<file path="src/rtl/alu_seq_ctrl_if.sv">
// Handshake, status and strobe bundle between the ALU datapath and its sequencer.
// ALU_SEQ_DIVZERO_EN adds the m_zero status and the div_err flag.
interface alu_seq_ctrl_if;
   logic        start;
   logic [1:0]  op_codes;
   logic        q_zero;
   logic        q_minus_one;
   logic        a_msb;
   logic        busy;
   logic        finish;
   logic [11:0] c;
`ifdef ALU_SEQ_DIVZERO_EN
   logic        m_zero;
   logic        div_err;

   modport master (
      output start, op_codes, q_zero, q_minus_one, a_msb, m_zero,
      input  busy, finish, c, div_err
   );
   modport slave (
      input  start, op_codes, q_zero, q_minus_one, a_msb, m_zero,
      output busy, finish, c, div_err
   );
`else
   modport master (
      output start, op_codes, q_zero, q_minus_one, a_msb,
      input  busy, finish, c
   );
   modport slave (
      input  start, op_codes, q_zero, q_minus_one, a_msb,
      output busy, finish, c
   );
`endif
endinterface

</file>
<file path="src/rtl/alu_seq_ctrl.sv">
// Sequencer for the multi-cycle ALU (ADD, SUB, Booth MUL, non-restoring DIV) with iteration counter.
// Optional ALU_SEQ_DIVZERO_EN: divide-by-zero short-circuits to a one-cycle ERR state with div_err.
module alu_seq_ctrl #(
   parameter int WIDTH = 8
) (
   input  logic          clk,
   input  logic          rst,
   alu_seq_ctrl_if.slave bus
);
   localparam int CNT_W = $clog2(WIDTH);

   localparam int C_CLR_A   = 0;
   localparam int C_LD_M    = 1;
   localparam int C_LD_Q    = 2;
   localparam int C_ADD     = 3;
   localparam int C_SUB     = 4;
   localparam int C_ASHR    = 5;
   localparam int C_SHL     = 6;
   localparam int C_SET_Q0  = 7;
   localparam int C_CNT_INC = 8;
   localparam int C_OUT_A   = 9;
   localparam int C_OUT_Q   = 10;
   localparam int C_CLR_CNT = 11;

   localparam logic [1:0] OP_ADD = 2'b00;
   localparam logic [1:0] OP_SUB = 2'b01;
   localparam logic [1:0] OP_MUL = 2'b10;
   localparam logic [1:0] OP_DIV = 2'b11;

   typedef enum logic [3:0] {
      S_IDLE, S_INIT, S_EXEC, S_MSTEP, S_MSHIFT, S_DSHIFT,
      S_DOP, S_DSET, S_DFIX, S_OUT_HI, S_OUT_LO, S_ERR
   } state_t;

   state_t           state, state_nxt;
   logic [1:0]       op;
   logic [CNT_W-1:0] cnt;
   logic             cnt_last;
   logic [11:0]      c_nxt;
   logic             fin_nxt;

   assign cnt_last = (cnt == CNT_W'(WIDTH - 1));

   always_ff @(posedge clk) begin
      if (rst) begin
         state <= S_IDLE;
         op    <= 2'b00;
         cnt   <= '0;
      end else begin
         state <= state_nxt;
         if (state == S_IDLE && bus.start)
            op <= bus.op_codes;
         // CLR_CNT wins; the terminating increment wraps back to zero
         if (c_nxt[C_CLR_CNT])
            cnt <= '0;
         else if (c_nxt[C_CNT_INC])
            cnt <= cnt_last ? '0 : cnt + CNT_W'(1);
      end
   end

   always_comb begin
      state_nxt = state;
      c_nxt     = '0;
      fin_nxt   = 1'b0;
      unique case (state)
         S_IDLE: begin
            if (bus.start)
               state_nxt = S_INIT;
         end
         S_INIT: begin
            c_nxt[C_CLR_A]   = 1'b1;
            c_nxt[C_LD_M]    = 1'b1;
            c_nxt[C_LD_Q]    = 1'b1;
            c_nxt[C_CLR_CNT] = 1'b1;
            unique case (op)
               OP_ADD, OP_SUB: state_nxt = S_EXEC;
               OP_MUL:         state_nxt = S_MSTEP;
               default: begin
`ifdef ALU_SEQ_DIVZERO_EN
                  state_nxt = bus.m_zero ? S_ERR : S_DSHIFT;
`else
                  state_nxt = S_DSHIFT;
`endif
               end
            endcase
         end
         S_EXEC: begin
            if (op == OP_SUB)
               c_nxt[C_SUB] = 1'b1;
            else
               c_nxt[C_ADD] = 1'b1;
            state_nxt = S_OUT_HI;
         end
         S_MSTEP: begin
            // Booth recoding on {Q[0], q[-1]}: 10 subtracts, 01 adds
            if (bus.q_zero && !bus.q_minus_one)
               c_nxt[C_SUB] = 1'b1;
            else if (!bus.q_zero && bus.q_minus_one)
               c_nxt[C_ADD] = 1'b1;
            state_nxt = S_MSHIFT;
         end
         S_MSHIFT: begin
            c_nxt[C_ASHR]    = 1'b1;
            c_nxt[C_CNT_INC] = 1'b1;
            state_nxt = cnt_last ? S_OUT_HI : S_MSTEP;
         end
         S_DSHIFT: begin
            c_nxt[C_SHL] = 1'b1;
            state_nxt = S_DOP;
         end
         S_DOP: begin
            if (bus.a_msb)
               c_nxt[C_ADD] = 1'b1;
            else
               c_nxt[C_SUB] = 1'b1;
            state_nxt = S_DSET;
         end
         S_DSET: begin
            c_nxt[C_CNT_INC] = 1'b1;
            c_nxt[C_SET_Q0]  = !bus.a_msb;
            state_nxt = cnt_last ? S_DFIX : S_DSHIFT;
         end
         S_DFIX: begin
            // Negative partial remainder is restored once at the end
            c_nxt[C_ADD] = bus.a_msb;
            state_nxt = S_OUT_HI;
         end
         S_OUT_HI: begin
            c_nxt[C_OUT_A] = 1'b1;
            if (op == OP_ADD || op == OP_SUB) begin
               fin_nxt   = 1'b1;
               state_nxt = S_IDLE;
            end else begin
               state_nxt = S_OUT_LO;
            end
         end
         S_OUT_LO: begin
            c_nxt[C_OUT_Q] = 1'b1;
            fin_nxt   = 1'b1;
            state_nxt = S_IDLE;
         end
         S_ERR: begin
            fin_nxt   = 1'b1;
            state_nxt = S_IDLE;
         end
         default: state_nxt = S_IDLE;
      endcase
   end

   assign bus.c      = c_nxt;
   assign bus.finish = fin_nxt;
   assign bus.busy   = (state != S_IDLE);
`ifdef ALU_SEQ_DIVZERO_EN
   assign bus.div_err = (state == S_ERR);
`endif
endmodule

</file>
<file path="src/flat_wrapper.sv">
// flat-port wrapper written by rule: the top's interface ports become plain ports
module alu_seq_ctrl_flat 
#(
   parameter int WIDTH = 8
)
  (clk, rst, bus_start, bus_op_codes, bus_q_zero, bus_q_minus_one, bus_a_msb, bus_busy, bus_finish, bus_c);
  alu_seq_ctrl_if bus_i ();
  input  logic clk;
  input  logic rst;
  input wire logic [$bits(bus_i.start)-1:0] bus_start;
  input wire logic [$bits(bus_i.op_codes)-1:0] bus_op_codes;
  input wire logic [$bits(bus_i.q_zero)-1:0] bus_q_zero;
  input wire logic [$bits(bus_i.q_minus_one)-1:0] bus_q_minus_one;
  input wire logic [$bits(bus_i.a_msb)-1:0] bus_a_msb;
  output wire logic [$bits(bus_i.busy)-1:0] bus_busy;
  output wire logic [$bits(bus_i.finish)-1:0] bus_finish;
  output wire logic [$bits(bus_i.c)-1:0] bus_c;
  assign bus_i.start = bus_start;
  assign bus_i.op_codes = bus_op_codes;
  assign bus_i.q_zero = bus_q_zero;
  assign bus_i.q_minus_one = bus_q_minus_one;
  assign bus_i.a_msb = bus_a_msb;
  assign bus_busy = bus_i.busy;
  assign bus_finish = bus_i.finish;
  assign bus_c = bus_i.c;
  alu_seq_ctrl #(.WIDTH(WIDTH)) u_core (.clk(clk), .rst(rst), .bus(bus_i));
endmodule
</file>
<file path="config.mk">
export PLATFORM = ihp-sg13g2
export DESIGN_NAME = alu_seq_ctrl_flat
export DESIGN_NICKNAME = d
export VERILOG_FILES = /design/src/rtl/alu_seq_ctrl_if.sv /design/src/rtl/alu_seq_ctrl.sv /design/src/flat_wrapper.sv
export SDC_FILE = /design/constraint.sdc
export NUM_CORES = 1
export LEC_CHECK = 0
export ABC_AREA = 1
export ABC_CLOCK_PERIOD_IN_PS = 860
export BUFFER_PORTS_ARGS = -buffer_cell sg13g2_buf_4
export CORE_MARGIN = 18
export CORE_UTILIZATION = 30
export CTS_CLUSTER_DIAMETER = 50
export DETAILED_ROUTE_END_ITERATION = 8
export GPL_ROUTABILITY_DRIVEN = 0
export SYNTH_ARGS = -nofsm -noshare
export SYNTH_HDL_FRONTEND = slang
export SYNTH_SLANG_ARGS = --single-unit
</file>
<file path="constraint.sdc">
create_clock -name clk -period 0.86 [get_ports clk]
set_input_delay 0.172 -clock clk [delete_from_list [all_inputs] [get_ports clk]]
set_output_delay 0.172 -clock clk [all_outputs]
set_load 0.01 [all_outputs]
</file>
; ---- Word-level counts from Yosys, hierarchy flattened
; Index checks and enable logic that the tools add are counted.
[op_classes]
reduce_logical = 15
n_mux = 26
n_eq_ne = 15
add_sub_neg = 1
[op_table]
columns = operator, count
row1 = $pmux 4 s9, 1
row2 = $eq 4x3->1 const B, 4
row3 = $eq 4x4->1 const B, 4
row4 = $mux 4, 4
row5 = $mux 1, 15
row6 = $reduce_or 2->1, 5
row7 = $eq 4x2->1 const B, 2
row8 = $mux 3, 2
row9 = $pmux 3 s2, 1
row10 = $eq 4x1->1 const B, 1
row11 = $logic_not 4->1, 1
row12 = $pmux 1 s4, 1
row13 = $reduce_bool 4->1, 1
row14 = $add 3x1->3 const B, 1
row15 = $eq 3x3->1 const B, 1
row16 = $logic_and 1x1->1, 3
row17 = $logic_not 1->1, 3
row18 = $pmux 1 s3, 1
row19 = $eq 2x1->1 const B, 1
row20 = $eq 2x2->1 const B, 1
row21 = $logic_not 2->1, 1
row22 = $ne 2x2->1 const B, 1
row23 = $pmux 1 s2, 1
row24 = $logic_or 1x1->1, 1
[totals]
out_inout_bits = 14
wordCells = 60
ff_bits = 9

; ---- Depth between registers and ports, before layout
[depth]
depth_word = 5
ltp_mapped = 7
ltp_nobuf = 7

; ---- Least setup slack after synthesis
; OpenSTA, ideal clock, no wires.
[synth_path]
path_type = register to output
from = register u_core.state[0]
to = output port bus_c[11]
arrival_time_ns = 0.651
t_required_ns = 0.688
slack_ns = 0.037
stages_incl_launch_ff = 6
path_cell_list = dfrbpq_1 -> inv_1 -> nor2_1 -> nand2_1 -> inv_1 -> buf_1
[synth_between]
elab_chain_len = 2
[synth_rtl]
columns = item, line_no
row1 = from (decl), alu_seq_ctrl.sv:35  ; state_t state, state_nxt;
row2 = from (signal assigned), alu_seq_ctrl.sv:50  ; state <= state_nxt;
row3 = $eq 4x1->1, alu_seq_ctrl.sv:65  ; unique case (state)
row4 = $mux 1, alu_seq_ctrl.sv:65
row5 = to (decl), flat_wrapper.sv:17  ; output wire logic [$bits(bus_i.c)-1:0] bus_c;
; No other way between the ends.

; ---- Worst setup path in the final report
[layout_path]
from = register u_core.state[0]
to = output port bus_c[4]
[layout_between]
elab_chain_len = 2
[layout_rtl]
columns = item, line_no
row1 = $eq 4x3->1 / $eq 4x2->1 (equally long branches), alu_seq_ctrl.sv:65
row2 = $pmux 1 s3 *, alu_seq_ctrl.sv:65
; Mark *: on every way between the ends. The rest lies on a longest branch, timed or not.

==> reports/qor.txt <==
Mapped Area = 0.00127 sq mm
Wirelength per Cell = 19.4 um
Tapcell Cnt = 0
period utilization = 1.24
Slew Viols, Final = 0
Finished Layout Cells = 178
crit path kind = reg2out
Yosys cell types = 19
DR vias = 915
CP required = 0.69 ns
Clock Latency Late Sink = 0.17 ns
CP Capture Type = primary output
Antenna Cells = 0
Top Metal Used = Metal4
TNS Setup = -2.86 ns
Initial DRC Count = 97
Rel. slew slack = 0.938
Worst Setup Start Kind = flop
Worst VDD drop = 8200 uV
CTS tree = built
Clock Root Buffer = buf_2
Max-Cap Viols = 0
P&R area growth vs syn = 68.3%
Initial Util = 0.324
Worst-Margin Slew = 0.156 ns
commonest cells after routing, fill and taps aside = buf_1 (25), buf_4 (16), nor2_2 (15)
Ys Warns = 1
DP HPWL = 2350 um
Internal = 910 uW
placed instance count = 157
clock buffer count from CTS = 3
initial antenna violation count = 0
Gate Count Post-Synth = 111
final net count = 187
first-pass GRT wire length = 5300 um
fmax = 0.937 GHz
Power Total = 1.29 mW
Core Area = 0.00392 sq mm
max-fanout violation count = 0
LEAKAGE = 128 nW
total iterations of the first detailed-routing run = 4
share of cells above drive strength 1 = 0.461
sw frac = 0.293
Post-DRT Antenna Nets = 0
net switching power = 376 uW
Metal3 WL = 1250 um
# DRC = 0
Comb pwr share = 0.363
syn avg cell area = 11.4 sq um
Die Span Y = 101 um
IO buf count = 21
gr usage total = 0.0457
clock skew = 0.00905 ns
largest net degree at the start of global routing = 7
most common cell after layout, fill and taps aside = buf_1
unrepaired setup endpoints after global routing = yes
Die Width = 101 um
Crit Path Max Fanout = 6
Die ar. = 0.0102 sq mm
Vias/cell = 5.14
CTS Hold Bufs = 0
failing checks = setup timing
Seq pwr share = 0.502
I/O Pins = 22
final hold vios = 0
WP data arrival = 0.90 ns
PwrDens = 602 mW/mm^2
worst setup margin = -0.207 ns
Main synth FF type = dfrbpq_1
sequential area share after synthesis = 0.347
vias in the first global route = 869
FP Rows = 16
Post-Place Worst Slack = -0.0450 ns
H-Tree Depth = 1
status = complete, but fails checks
CTS Sinks = 9
routed wl Metal4 = 246 um
clk slew on worst S/H paths = 0.07 ns
worst hold path type = in2reg
aggregate routed wire length = 3460 um
Tmin final = 1.07 ns
Longest Clk Path Bufs = 2
synthesized flop and latch total = 9
Clock power frac = 0.135
endpoints failing setup = 23
Remaining Overflow, GRT = 0
wl on Metal2 = 1970 um
==> registers in the layout, indices dropped and copies added, names as in the netlist <==
| register | cells |
|---|---|
| u_core.cnt | 3 |
| u_core.op | 2 |
| u_core.state | 4 |
==> path summary, 6_finish.rpt <==
check                   from              end  slack (ns)  cells after the start
max          u_core.state[0]         bus_c[4]       -0.21                      6
min                      rst  u_core.state[2]        0.15                      2
max reg2reg  u_core.state[1]    u_core.cnt[0]       -0.18                      9
min reg2reg    u_core.cnt[1]    u_core.cnt[1]        0.32                      2
==> repair_timing <==
action,CTS,global route
setup buffers,6,14
gates resized for setup,29,26
endpoints found under the setup margin,22,23
pin swaps,8,10
==> cells in the mapped netlist, types with 2 or more instances <==
master / instances / share of area
a21oi_1: 11 / 0.079
buf_1: 3 / 0.017
dfrbpq_1: 9 / 0.35
inv_1: 8 / 0.034
inv_2: 3 / 0.017
nand2_1: 24 / 0.14
nand2_2: 3 / 0.026
nand2b_1: 4 / 0.029
nand3_1: 7 / 0.050
nor2_1: 25 / 0.14
nor2_2: 3 / 0.026
nor3_1: 2 / 0.014
nor3_2: 2 / 0.026
o21ai_1: 2 / 0.014
==> kinds of logic after synthesis <==
| kind of cell | count (synthesis) | share of synthesized area |
|---|---|---|
| other cells | 1 | 0.00571 |
| xor+xnor | 1 | 0.0114 |
| buf+inv | 15 | 0.0771 |
| simple gates | 72 | 0.466 |
| compound gates | 13 | 0.0929 |
| flops | 9 | 0.347 |
==> through the flow <==
step | hold WS, ns | instance area (sq um) | utilization
after detailed placement | 0.301 | 1760 | 0.448
after floorplan | 0.225 | 1330 | -
final | 0.154 | 2140 | 0.545
after global placement | 0.293 | 1760 | 0.448
after global routing | 0.148 | 2140 | 0.545
after CTS | 0.151 | 1940 | 0.496
==> worst max-delay path: stages, from the launching register on <==
cell      delay (ns)
dfrbpq_2        0.24
inv_2           0.06
nand2_2         0.10
nor2_2          0.09
nand2b_1        0.08
nand3_1         0.06
buf_4           0.11
==> layer usage <==
metal   up-vias  global-route usage
Metal5        -                   0
Metal4        0             0.00187
Metal3       45              0.0642
Metal2      393               0.125
Metal1      477                   -
==> power by group through the flow <==
stage	clock network (mW)	logic (mW)	registers [mW]
after floorplan	0	0.181	0.645
after global routing	0.197	0.516	0.649
final	0.173	0.467	0.646
after global placement	0	0.350	0.645
after detailed placement	0	0.355	0.647
after CTS	0.182	0.411	0.644
==> cell type report <==
type                    count  area [sq um]
clock inverters             1          5.44
repair buffers             58           670
clock buffers               3          27.2
tie cells                   9          65.3
inverters                  12          87.1
fillers                   231          1780
multi-input cells          86           835
flip-flops and latches      9           448
Note: power is estimated with default switching activity, not from simulation.
